### config.mk
export PLATFORM = ihp-sg13g2
export DESIGN_NAME = reg_file_sb
export DESIGN_NICKNAME = d
export VERILOG_FILES = /design/src/rtl/reg_file_sb.sv
export SDC_FILE = /design/constraint.sdc
export NUM_CORES = 2
export LEC_CHECK = 0
export ABC_CLOCK_PERIOD_IN_PS = 3150
export BUFFER_PORTS_ARGS = -buffer_cell sg13g2_buf_2
export CORE_ASPECT_RATIO = 0.75
export CORE_MARGIN = 20
export CORE_UTILIZATION = 57
export CTS_BUF_LIST = sg13g2_buf_4 sg13g2_buf_8
export DETAILED_ROUTE_END_ITERATION = 8
export HOLD_SLACK_MARGIN = 0.1
export PLACE_DENSITY = 0.9
export SYNTH_ARGS = -nofsm -noshare
export SYNTH_HDL_FRONTEND = slang
export SYNTH_SLANG_ARGS = --single-unit
### constraint.sdc
create_clock -name clk -period 3.15 [get_ports clk]
set_input_delay 0 -clock clk [delete_from_list [all_inputs] [get_ports clk]]
set_output_delay 0 -clock clk [all_outputs]
set_load 0.01 [all_outputs]
### src/rtl/reg_file_sb.sv
// rtl/reg_file_sb.sv - register file with per-register busy scoreboard and writeback forwarding
module reg_file_sb #(
    parameter int XLEN         = 32,
    parameter int NUM_REGS     = 32,
    parameter int NUM_RD_PORTS = 2,
    parameter int BYPASS       = 1,
    localparam int AW          = $clog2(NUM_REGS),
    localparam int CW          = $clog2(NUM_REGS + 1)
) (
    input  logic                         clk,
    input  logic                         rst,
    input  logic [NUM_RD_PORTS*AW-1:0]   rd_addr,
    output logic [NUM_RD_PORTS*XLEN-1:0] rd_data,
    output logic [NUM_RD_PORTS-1:0]      rd_busy,
    input  logic                         wr_en,
    input  logic [AW-1:0]                wr_addr,
    input  logic [XLEN-1:0]              wr_data,
    input  logic                         rsv_en,
    input  logic [AW-1:0]                rsv_addr,
    output logic                         rsv_ok,
    input  logic                         flush,
    output logic [CW-1:0]                busy_count
);

    logic [XLEN-1:0]     regs_q [NUM_REGS];
    logic [NUM_REGS-1:0] busy_q;
    logic [NUM_REGS-1:0] busy_d;
    logic [CW-1:0]       count_q;
    logic [CW-1:0]       count_d;
    logic                wr_act;
    logic                wr_hits_rsv;

    // Gating on rst keeps forwarding and acceptance quiet while reset is held.
    assign wr_act      = rst && wr_en && (wr_addr != '0);
    assign wr_hits_rsv = wr_act && (wr_addr == rsv_addr);
    assign rsv_ok      = rst && rsv_en && !flush &&
                         ((rsv_addr == '0) || !busy_q[rsv_addr] || wr_hits_rsv);

    genvar p;
    for (p = 0; p < NUM_RD_PORTS; p++) begin : g_rd
        logic [AW-1:0] ra;
        logic          fwd;
        assign ra  = rd_addr[p*AW +: AW];
        assign fwd = (BYPASS != 0) && wr_act && (wr_addr == ra);
        assign rd_data[p*XLEN +: XLEN] = (ra == '0) ? '0 :
                                         fwd        ? wr_data : regs_q[ra];
        assign rd_busy[p] = (ra != '0) && !fwd && busy_q[ra];
    end

    // Write clears ownership first so a same-cycle reservation becomes the new owner.
    always_comb begin
        busy_d = busy_q;
        if (wr_act) begin
            busy_d[wr_addr] = 1'b0;
        end
        if (rsv_ok && (rsv_addr != '0)) begin
            busy_d[rsv_addr] = 1'b1;
        end
        if (flush) begin
            busy_d = '0;
        end
        busy_d[0] = 1'b0;
    end

    always_comb begin
        count_d = '0;
        for (int i = 0; i < NUM_REGS; i++) begin
            count_d = count_d + CW'(busy_d[i]);
        end
    end

    always_ff @(posedge clk or negedge rst) begin
        if (!rst) begin
            busy_q  <= '0;
            count_q <= '0;
            for (int i = 0; i < NUM_REGS; i++) begin
                regs_q[i] <= '0;
            end
        end else begin
            busy_q  <= busy_d;
            count_q <= count_d;
            if (wr_act) begin
                regs_q[wr_addr] <= wr_data;
            end
        end
    end

    assign busy_count = count_q;

endmodule

### ihp-sg13g2_excerpts/config.mk
# From ihp-sg13g2/config.mk (excerpt)
# The design's config.mk overrides what is set with ?=.
export DONT_USE_CELLS += \
sg13g2_lgcp_1 \
sg13g2_sighold \
sg13g2_slgcp_1 \
sg13g2_dfrbp_2
export IO_PLACER_V ?= Metal2
export IO_PLACER_H ?= Metal3
export MIN_ROUTING_LAYER    ?= Metal2
export MAX_ROUTING_LAYER    ?= Metal5
### ihp-sg13g2_excerpts/tech.lef
# From ihp-sg13g2/lef/sg13g2_tech.lef (excerpt)
LAYER Metal2
  TYPE ROUTING ;
  DIRECTION VERTICAL ;
  PITCH 0.48 ;
  WIDTH 0.20 ;
END Metal2
LAYER Metal3
  TYPE ROUTING ;
  DIRECTION HORIZONTAL ;
  PITCH 0.42 ;
  WIDTH 0.20 ;
END Metal3
LAYER Metal4
  TYPE ROUTING ;
  DIRECTION VERTICAL ;
  PITCH 0.48 ;
  WIDTH 0.20 ;
END Metal4
LAYER Metal5
  TYPE ROUTING ;
  DIRECTION HORIZONTAL ;
  PITCH 0.42 ;
  WIDTH 0.20 ;
END Metal5
# From ihp-sg13g2/lef/sg13g2_stdcell.lef (excerpt)
SITE CoreSite
  CLASS CORE ;
  SIZE 0.48 BY 3.78 ;
END CoreSite
### ihp-sg13g2_excerpts/setRC.tcl
# From ihp-sg13g2/setRC.tcl (excerpt)
# Resistance in kohm and capacitance in pF, per um of wire. Final timing uses extracted values instead.
set_layer_rc -layer Metal2 -resistance 2.53519E-03 -capacitance 1.69121E-04
set_layer_rc -layer Metal3 -resistance 1.54329E-03 -capacitance 1.82832E-04
set_layer_rc -layer Metal4 -resistance 6.31424E-04 -capacitance 1.66454E-04
set_layer_rc -layer Metal5 -resistance 6.84051E-04 -capacitance 8.57431E-05
set_wire_rc -signal -resistance 2.07259E-03 -capacitance 1.73072E-04
set_wire_rc -clock -resistance 2.48603E-03 -capacitance 1.44812E-04
### ihp-sg13g2_excerpts/cells.lib
/* Parts of the Liberty data used for synthesis and timing (excerpt, values as in the source). It
   holds, for a selection of cell families, the type with the most instances after synthesis. It
   also covers part of the worst setup path after synthesis. Delay tables are given for some arcs of
   that path, cut to the rows and columns near its slews and loads. The other tables are samples,
   cut to their first index points. Other cells, attributes and tables are omitted. */
/* ihp-sg13g2/lib/sg13g2_stdcell_typ_1p20V_25C.lib */
library (sg13g2_stdcell_typ_1p20V_25C) {
  delay_model : table_lookup;
  capacitive_load_unit (1,pf);
  leakage_power_unit : "1pW";
  time_unit : "1ns";
  voltage_unit : "1V";
  nom_temperature : 25;
  nom_voltage : 1.2;
  operating_conditions (sg13g2_stdcell_typ_1p20V_25C) {
    process : 1;
    temperature : 25;
    voltage : 1.2;
  }
  lu_table_template (TIMING_DELAY_7x7ds1) {
    variable_1 : input_net_transition;
    variable_2 : total_output_net_capacitance;
  }
  power_lut_template (passive_POWER_7x1ds1) {
    variable_1 : input_transition_time;
  }
  cell (sg13g2_a21oi_1) {
    area : 9.072;
    pin (Y) {
      direction : "output";
      function : "!((A1*A2)+B1)";
      timing () {
        related_pin : "A2";
        timing_sense : negative_unate;
        timing_type : combinational;
        cell_fall (TIMING_DELAY_7x7ds1) {
          index_1 ("0.0186, 0.0966");
          index_2 ("0.001, 0.0234, 0.039");
          values ( \
            "0.0437264, 0.138243, 0.202253", \
            "0.0725252, 0.175583, 0.240124" \
          );
        }
      }
    }
    pin (A1) {
      direction : "input";
      capacitance : 0.00301392;
    }
    pin (A2) {
      direction : "input";
      capacitance : 0.00304949;
    }
    pin (B1) {
      direction : "input";
      capacitance : 0.00287829;
    }
  }
  cell (sg13g2_buf_1) {
    area : 7.2576;
    cell_leakage_power : 110.317;
    pin (X) {
      direction : "output";
      function : "A";
    }
    pin (A) {
      direction : "input";
      capacitance : 0.00226339;
    }
  }
  cell (sg13g2_buf_8) {
    area : 23.5872;
    pin (X) {
      direction : "output";
      function : "A";
      timing () {
        related_pin : "A";
        timing_sense : positive_unate;
        timing_type : combinational;
        cell_rise (TIMING_DELAY_7x7ds1) {
          index_1 ("0.0186, 0.0966, 0.174");
          index_2 ("0.001, 0.1872, 0.312");
          values ( \
            "0.0558704, 0.128711, 0.172578", \
            "0.0936785, 0.167695, 0.211413", \
            "0.118276, 0.194256, 0.23788" \
          );
        }
      }
    }
    pin (A) {
      direction : "input";
      capacitance : 0.00856578;
    }
  }
  cell (sg13g2_dfrbpq_1) {
    area : 48.9888;
    cell_leakage_power : 510.516;
    pin (Q) {
      direction : "output";
      function : "IQ";
      timing () {
        related_pin : "CLK";
        timing_sense : non_unate;
        timing_type : rising_edge;
        cell_fall (TIMING_DELAY_7x7ds1) {
          index_1 ("0.0186, 0.0966");
          index_2 ("0.001, 0.0234");
          values ( \
            "0.154285, 0.209118", \
            "0.191894, 0.246853" \
          );
        }
      }
    }
    pin (CLK) {
      direction : "input";
      capacitance : 0.00276968;
      internal_power () {
        rise_power (passive_POWER_7x1ds1) {
          index_1 ("0.0186, 0.0966, 0.174");
          values ( \
            "0.0110468, 0.0106605, 0.0106869" \
          );
        }
      }
    }
    pin (D) {
      direction : "input";
      capacitance : 0.00141962;
    }
    pin (RESET_B) {
      direction : "input";
      capacitance : 0.00508666;
    }
    ff (IQ,IQN) {
      clear : "RESET_B'";
      clocked_on : "CLK";
      next_state : "D";
    }
  }
  cell (sg13g2_mux2_1) {
    area : 18.144;
    cell_leakage_power : 246.339;
    pin (X) {
      direction : "output";
      function : "(!S*A0)+(S*A1)";
    }
    pin (A0) {
      direction : "input";
      capacitance : 0.00278055;
    }
    pin (A1) {
      direction : "input";
      capacitance : 0.00288461;
    }
    pin (S) {
      direction : "input";
      capacitance : 0.00505031;
    }
  }
  cell (sg13g2_o21ai_1) {
    area : 9.072;
    cell_leakage_power : 126.64;
    pin (Y) {
      direction : "output";
      function : "!((A1+A2)*B1)";
      timing () {
        related_pin : "A2";
        timing_sense : negative_unate;
        timing_type : combinational;
        cell_rise (TIMING_DELAY_7x7ds1) {
          index_1 ("0.0186, 0.0966, 0.174");
          index_2 ("0.001, 0.0234");
          values ( \
            "0.0584838, 0.216364", \
            "0.0878974, 0.251992", \
            "0.108542, 0.286795" \
          );
        }
      }
    }
    pin (A1) {
      direction : "input";
      capacitance : 0.00337155;
    }
    pin (A2) {
      direction : "input";
      capacitance : 0.0033406;
    }
    pin (B1) {
      direction : "input";
      capacitance : 0.00320963;
    }
  }
}
== After elaboration in Yosys (flattened, before gate mapping) ==
Cells that the tools add are included.

* Bits of input ports: 57
* Bits in registers: 1,061
* Output and inout bits: 73
* Logic and storage cells: 138

* Reduce and logical (&&, ||, !) cells: 29
* Muxes and demuxes: 26
* Eq/ne operators: 3
* Magnitude comparators: 10
* Bitwise gates (word level): 6
* $add $sub $neg: 30

{| class="wikitable"
|+ Operator list
! cell !! number
|-
| 1024-bit bitwise mux || 1
|-
| 32-bit 2-to-1 mux || 12
|-
| 32-bit binary-select mux with 5-bit select || 2
|-
| 32-bit demux with 5-bit select || 1
|-
| 6-bit by 1-bit adder with 6-bit output || 25
|-
| 32-bit bitwise AND || 1
|-
| 32-bit NOT || 1
|-
| 32-bit bitwise OR || 1
|-
| 5-bit by 6-bit < comparator with 1-bit output (second input constant) || 4
|-
| 5-bit nonzero test || 4
|-
| 6-bit >= comparator (second input constant) || 3
|-
| 5-bit NOT with 6-bit output || 3
|-
| 1-bit logical AND || 16
|-
| 1-bit binary-select mux with 5-bit select || 3
|-
| 5-bit equality test || 3
|-
| 5-bit zero test || 3
|-
| 1-bit demux with 5-bit select || 2
|-
| 5-bit by 1-bit >= comparator with 1-bit output (second input constant) || 2
|-
| 5-bit by 1-bit adder with 6-bit output || 1
|-
| 6-bit by 1-bit < comparator with 1-bit output (second input constant) || 1
|-
| 4-bit by 1-bit adder with 5-bit output || 1
|-
| 1-bit 2-to-1 mux || 5
|-
| 3-bit by 1-bit adder with 4-bit output || 1
|-
| 1-bit zero test || 4
|-
| other kinds (3) || 4
|}

== Longest topological paths before layout ==
* Depth after elaboration: 40
* Mapped depth: 30
* Depth with buffers taken out: 20

== Least setup slack after synthesis ==
Ideal clock, no wire load.

* Path kind: reg-to-reg
* Start: register busy_q[7]
* End: register count_q[4], in the netlist busy_count[4]
* Data required time: 3.018 ns
* Arrival: 3.170 ns
* Slack: -0.152 ns
* Buffers on the path: 10
* Cell stages (with the launch flop): 30
* Library setup time: 0.132 ns
* Path through: dfrbpq_1 buf_1 mux2_1 a22oi_1 a21oi_1 nor4_2 buf_8 a21o_2 buf_8 buf_16 a21o_1 buf_1 a221oi_1 nor4_1 xnor2_1 buf_2 nand3b_1 buf_4 and4_1 buf_4 or2_1 buf_8 nor3_1 or4_1 buf_2 o21ai_1 a221oi_1 o21ai_1 a21o_1 a22oi_1

* Cells in the longest elaborated chain, start to end: 39
* Elaborated cells on any way between the ends: 42
* Those cells by class: 30 x add/sub; 5 x mux; 2 x bitwise; 5 x reduce/logical

{| class="wikitable"
|+ Ends and longest elaborated chain
! item !! RTL line !! text
|-
| start, declared || 26 || <nowiki>logic [NUM_REGS-1:0] busy_q;</nowiki>
|-
| start signal, assigned || 80 || <nowiki>busy_q <= busy_d;</nowiki>
|-
| 1-bit binary-select mux with 5-bit select || 37 || <nowiki>((rsv_addr == '0) || !busy_q[rsv_addr] || wr_hits_rsv);</nowiki>
|-
| 1-bit 2-to-1 mux (not written as such) || 37 ||
|-
| 1-bit zero test || 37 ||
|-
| 1-bit logical OR (2 in a row) || 37 ||
|-
| 1-bit logical AND || 36 || <nowiki>assign rsv_ok = rst && rsv_en && !flush &&</nowiki>
|-
| 1-bit logical AND || 56 || <nowiki>if (rsv_ok && (rsv_addr != '0)) begin</nowiki>
|-
| 32-bit 2-to-1 mux (*) || 56 ||
|-
| 32-bit 2-to-1 mux (*) || 59 || <nowiki>if (flush) begin</nowiki>
|-
| 1-bit by 1-bit adder with 2-bit output || 68 || <nowiki>count_d = count_d + CW'(busy_d[i]);</nowiki>
|-
| 2-bit by 1-bit adder with 3-bit output || 68 ||
|-
| 3-bit by 1-bit adder with 4-bit output || 68 ||
|-
| 4-bit by 1-bit adder with 5-bit output || 68 ||
|-
| 5-bit by 1-bit adder with 6-bit output || 68 ||
|-
| 6-bit by 1-bit adder with 6-bit output (24 in a row) || 68 ||
|-
| 6-bit by 1-bit adder with 6-bit output (*) || 68 ||
|-
| via count_d[4] || 29 || <nowiki>logic [CW-1:0] count_d;</nowiki>
|-
| end signal, assigned || 81 || <nowiki>count_q <= count_d;</nowiki>
|-
| end, declared || 28 || <nowiki>logic [CW-1:0] count_q;</nowiki>
|}

The timed path passes the listed nets; every way through them passes the cells marked *. The select of a mux whose other input is x is not followed.
A chain may end at the register's enable or synchronous reset.

== Final worst setup path ==
* Start: register busy_q[20]
* End: register count_q[4], in the netlist busy_count[4]

The elaborated chain is that of the path after synthesis.

== Cells and area after synthesis, for the excerpt's cell types ==
{| class="wikitable"
|+ Instances and area
! cell type !! number !! area of all instances (sq um)
|-
| mux2_1 || 1,198 || 21,736.5
|-
| dfrbpq_1 || 1,028 || 50,360.5
|-
| buf_1 || 496 || 3,599.8
|-
| o21ai_1 || 126 || 1,143.1
|-
| a21oi_1 || 67 || 607.8
|-
| buf_8 || 11 || 259.5
|-
| types not in the excerpt (32) || 1,277 || 28,522.2
|-
| all cells || 4,203 || 106,229.3
|}

== Slew, load and delay along the worst setup path after synthesis ==
Ideal clock, no wire load.

* Path kind: reg-to-reg
* Clock arrival at the launching flip-flop: 0.0000 ns

{| class="wikitable"
|+ Arc by arc
! cell type !! pins !! edge in and out !! input transition (ns) !! fanout !! load capacitance (pF) !! cell delay (ns) !! output arrival (ns)
|-
| dfrbpq_1 || CLK to Q || rise to fall || 0.0000 || 1 || 0.0022 || 0.1483 || 0.1483
|-
| buf_1 || A to X || fall to fall || 0.0180 || 5 || 0.0138 || 0.0840 || 0.2323
|-
| mux2_1 || A1 to X || fall to fall || 0.0517 || 1 || 0.0030 || 0.1170 || 0.3493
|-
| a22oi_1 || B2 to Y || fall to rise || 0.0358 || 1 || 0.0031 || 0.0676 || 0.4169
|-
| a21oi_1 || A2 to Y || rise to fall || 0.0685 || 2 || 0.0116 || 0.1097 || 0.5266
|-
| nor4_2 || A to Y || fall to rise || 0.0895 || 1 || 0.0087 || 0.1807 || 0.7073
|-
| buf_8 || A to X || rise to rise || 0.1420 || 7 || 0.0228 || 0.1169 || 0.8242
|-
| a21o_2 || A2 to X || rise to rise || 0.0307 || 1 || 0.0087 || 0.1084 || 0.9326
|-
| buf_8 || A to X || rise to rise || 0.0370 || 9 || 0.0466 || 0.0827 || 1.0153
|-
| buf_16 || A to X || rise to rise || 0.0371 || 10 || 0.0326 || 0.0712 || 1.0865
|-
| a21o_1 || A1 to X || rise to rise || 0.0230 || 1 || 0.0023 || 0.0868 || 1.1734
|-
| buf_1 || A to X || rise to rise || 0.0262 || 4 || 0.0118 || 0.0847 || 1.2580
|-
| (+6 left out) || n/a || n/a || n/a || n/a || n/a || n/a || n/a
|-
| and4_1 || B to X || rise to rise || 0.0384 || 1 || 0.0039 || 0.1457 || 2.0646
|-
| buf_4 || A to X || rise to rise || 0.0429 || 4 || 0.0115 || 0.0925 || 2.1571
|-
| or2_1 || A to X || rise to rise || 0.0301 || 1 || 0.0087 || 0.0846 || 2.2417
|-
| buf_8 || A to X || rise to rise || 0.0461 || 5 || 0.0172 || 0.0756 || 2.3173
|-
| nor3_1 || B to Y || rise to fall || 0.0234 || 1 || 0.0025 || 0.0324 || 2.3497
|-
| or4_1 || B to X || fall to fall || 0.0322 || 1 || 0.0026 || 0.1920 || 2.5417
|-
| buf_2 || A to X || fall to fall || 0.0407 || 7 || 0.0238 || 0.1021 || 2.6438
|-
| o21ai_1 || A1 to Y || fall to rise || 0.0492 || 2 || 0.0058 || 0.1123 || 2.7561
|-
| a221oi_1 || C1 to Y || rise to fall || 0.0990 || 2 || 0.0059 || 0.0669 || 2.8230
|-
| o21ai_1 || A2 to Y || fall to rise || 0.0838 || 3 || 0.0114 || 0.1591 || 2.9821
|-
| a21o_1 || A1 to X || rise to rise || 0.1529 || 1 || 0.0032 || 0.1421 || 3.1242
|-
| a22oi_1 || B1 to Y || rise to fall || 0.0325 || 1 || 0.0014 || 0.0457 || 3.1699
|}

* Arrival: 3.1699 ns
* Data required time: 3.0181 ns
* Slack: -0.1518 ns

==> impl_metrics.yaml <==
timing:
  max_freq_mhz: 280
  period_share_pct: 113
  fin_worst_skew_ns: 0.00930
  rsz0062_at_grt: "true"
  setup_slack_ns: -0.417
  slew_headroom_pct: 61.6
  worst_pin_slew_ns: 0.964
  finalHoldViolCount: 0
  tns_ns: -1.34
  drv_fanout: 1
  drv_slew: 0
  setup-violations-final: 4
  period_minus_slack_ns: 3.57
die:
  tap_cells: 0
  die_w_um: 538
  core_um2: 185000
  initial_utilization_pct: 57.6
  die_y_um: 414
  num_rows: 98
  dieArea_um2: 223000
  ios: 130
setup_path:
  r2r_cells: 28
  r2r_end: "busy_count[4]"
  cp_slowest_cell: "mux4_1"
  crit_required_ns: 3.50
  rr_startpoint: "busy_q[20]"
  critical_path.max_fanout: 5
  max_stage_delay_ns: 0.22
  ff2ff_setup_slack_ns: -0.42
  criticalPathCategory: "reg -> reg"
  cp_data_arrival_time_ns: 3.91
  end_kind: "flip-flop"
  crit_path_start_kind: "flip-flop"
synthesis:
  netlist_area_um2: 106000
  synth-seq-cells: 1028
  ys_seq_area_share_pct: 47.4
  yosysTopAreaCell: "dfrbpq_1"
  synthTopCellsByCount: "mux2_1, dfrbpq_1, mux4_1"
  synth.most_common_cell: "mux2_1"
  syn-mean-instance-area_um2: 25.3
  syn_nets: 4260
  yosysWarnings: 1
  syn_inst: 4203
  synth_cell_types: 38
  synth_top_area_share_pct: 47.4
  netlist_top_cells_area: "dfrbpq_1, mux2_1, mux4_1, buf_1, o21ai_1"
  ys.flop_type: "dfrbpq_1"
grt:
  grt_pass1_vias: 42800
  grt_max_degree: 17
  grt_pass1_wl_mm: 363
  grt-ovfl-total: 0
  grtUsageTotal_pct: 14.1
  antenna_found_initial: 0
route:
  postRouteAntennaNets: 0
  viasPerCell: 8.32
  drc: 0
  drt_first_pass_iters: 5
  num_vias: 42100
  wire_per_inst_um: 49.8
  routed_wl_mm: 252
  drt_iter0_drc: 3247
clock_tree:
  clkSinkCount: 1028
  htree_num_levels: 5
  cts_buffer_depth: 4
  cts_tree: "built"
  clockRootBuffer: "buf_8"
  cts_made_buffers: 178
  clk_latency_ns: 0.47
  cts.reportedPaths.clkPinSlew_ns: 0.04
pwr:
  worst_ir_drop_vdd_mv: 4.81
  power_density_nw_per_um2: 282
  power_mw: 32.8
  cellLeakagePower_nw: 5190
hold_path:
  hold_end: "busy_q[30]"
  hp-start: "wr_addr[0]"
  hp-class: "in -> reg"
  hold_path_depth: 6
place:
  gp_congestion: 0.537
  dpl_cell_area_um2: 110000
  dpl.hpwl_mm: 184
  port_buffers: 128
final_layout:
  drive_gt1_share_pct: 8.48
  fill_cells: 7771
  nets: 5114
  final_area_um2: 116000
  area_growth_pct: 9.28
  multi_input_area_um2: 50900
  diodes: 0
  register_area_um2: 50400
status:
  violations: "fanout limit, setup timing"
  status: "finished, violations left"
flow_run:
  drv_cap: 0
[what timing repair did]
action                                  CTS  global route
pin swaps                                33            36
resized for setup                        14            18
endpoints found under the setup margin    4             4
hold endpoints to repair                738             3
hold buffers                             54             3
setup buffers                            23            24
gates cloned                              0             0
[per-layer routing]
metal   wire, µm  track usage [%]  vias up
Metal1         -                -    19000
Metal2    116000             31.9    20800
Metal3    118000             23.9     2124
Metal4     15300            0.983      102
Metal5      1710            0.248        -
[cell families after synthesis]
| group | synth area share (%) |
|---|---|
| AO/OA/AOI/OAI | 3.33 |
| XOR/XNOR | 0.629 |
| buffers and inverters | 4.75 |
| flip-flops | 47.4 |
| multiplexers | 40.7 |
| other | 0.00683 |
| AND/OR/NAND/NOR | 3.22 |
[sequential cells by signal, summed over array words and instances (netlist names)]
name / count
regs_q: 992
busy_q: 31
busy_count: 5
[layout make-up]
| cell class | count | share of cell area (%) |
|---|---|---|
| flip-flops and latches | 1028 | 43.4 |
| multi-input cells | 2523 | 43.9 |
| clock inverters | 1 | 0.00469 |
| tie cells | 1 | 0.00625 |
| inverters | 96 | 0.453 |
| repair buffers | 1229 | 8.64 |
| clock buffers | 180 | 3.66 |
[cell usage in the layout, fill, tap and decap left out, types with 26 or more instances in the layout]
master,n
dfrbpq_1,1025
a221oi_1,55
a21oi_1,63
nand2_1,89
nand2b_1,47
xnor2_1,32
dlygate4sd3_1,57
buf_8,189
o21ai_1,126
nand3_1,26
a22oi_1,53
nor2b_1,30
nor2_1,63
inv_1,95
mux4_1,563
mux2_1,1198
buf_2,198
buf_1,953
a21o_1,27
[how the worst max path moves through the flow]
stage / startpoint / endpoint / depth (start not counted)
5_1_grt: busy_q[31] / busy_count[4] / 26
3_5_place_dp: rsv_addr[0] / busy_count[3] / 27
4_1_cts: busy_q[31] / busy_count[4] / 25
3_3_place_gp: rsv_addr[0] / busy_count[4] / 26
6_report: busy_q[20] / busy_count[4] / 28
2_1_floorplan: busy_q[30] / busy_count[4] / 29
[per-stage QoR]
| stage | worst slack, ns | cells | utilization (%) | hold slack, ns |
|---|---|---|---|---|
| final | -0.417 | 5058 | 62.9 | 0.170 |
| after global routing | -0.571 | 5058 | 62.9 | 0.106 |
| after CTS | -0.274 | 5035 | 62.7 | 0.101 |
| after detailed placement | -0.486 | 4779 | 59.8 | 0.223 |
| after global placement | -0.275 | 4779 | 59.8 | 0.227 |
| after floorplan | -0.117 | 4203 | - | 0.0970 |
[critical path, delay by kind of cell, from the launching register on]
kind	cells	cell delay [ns]
simple gates	7	0.84
buf+inv	9	0.91
xor+xnor	1	0.13
compound gates	10	1.12
flops	1	0.19
mux	1	0.22
[power by group]
group | internal, mW | switching, mW | total (mW)
registers | 19.9 | 0.923 | 20.8
clock network | 4.22 | 3.50 | 7.73
logic | 2.60 | 1.67 | 4.27
Note: power is estimated with default switching activity, not from simulation.
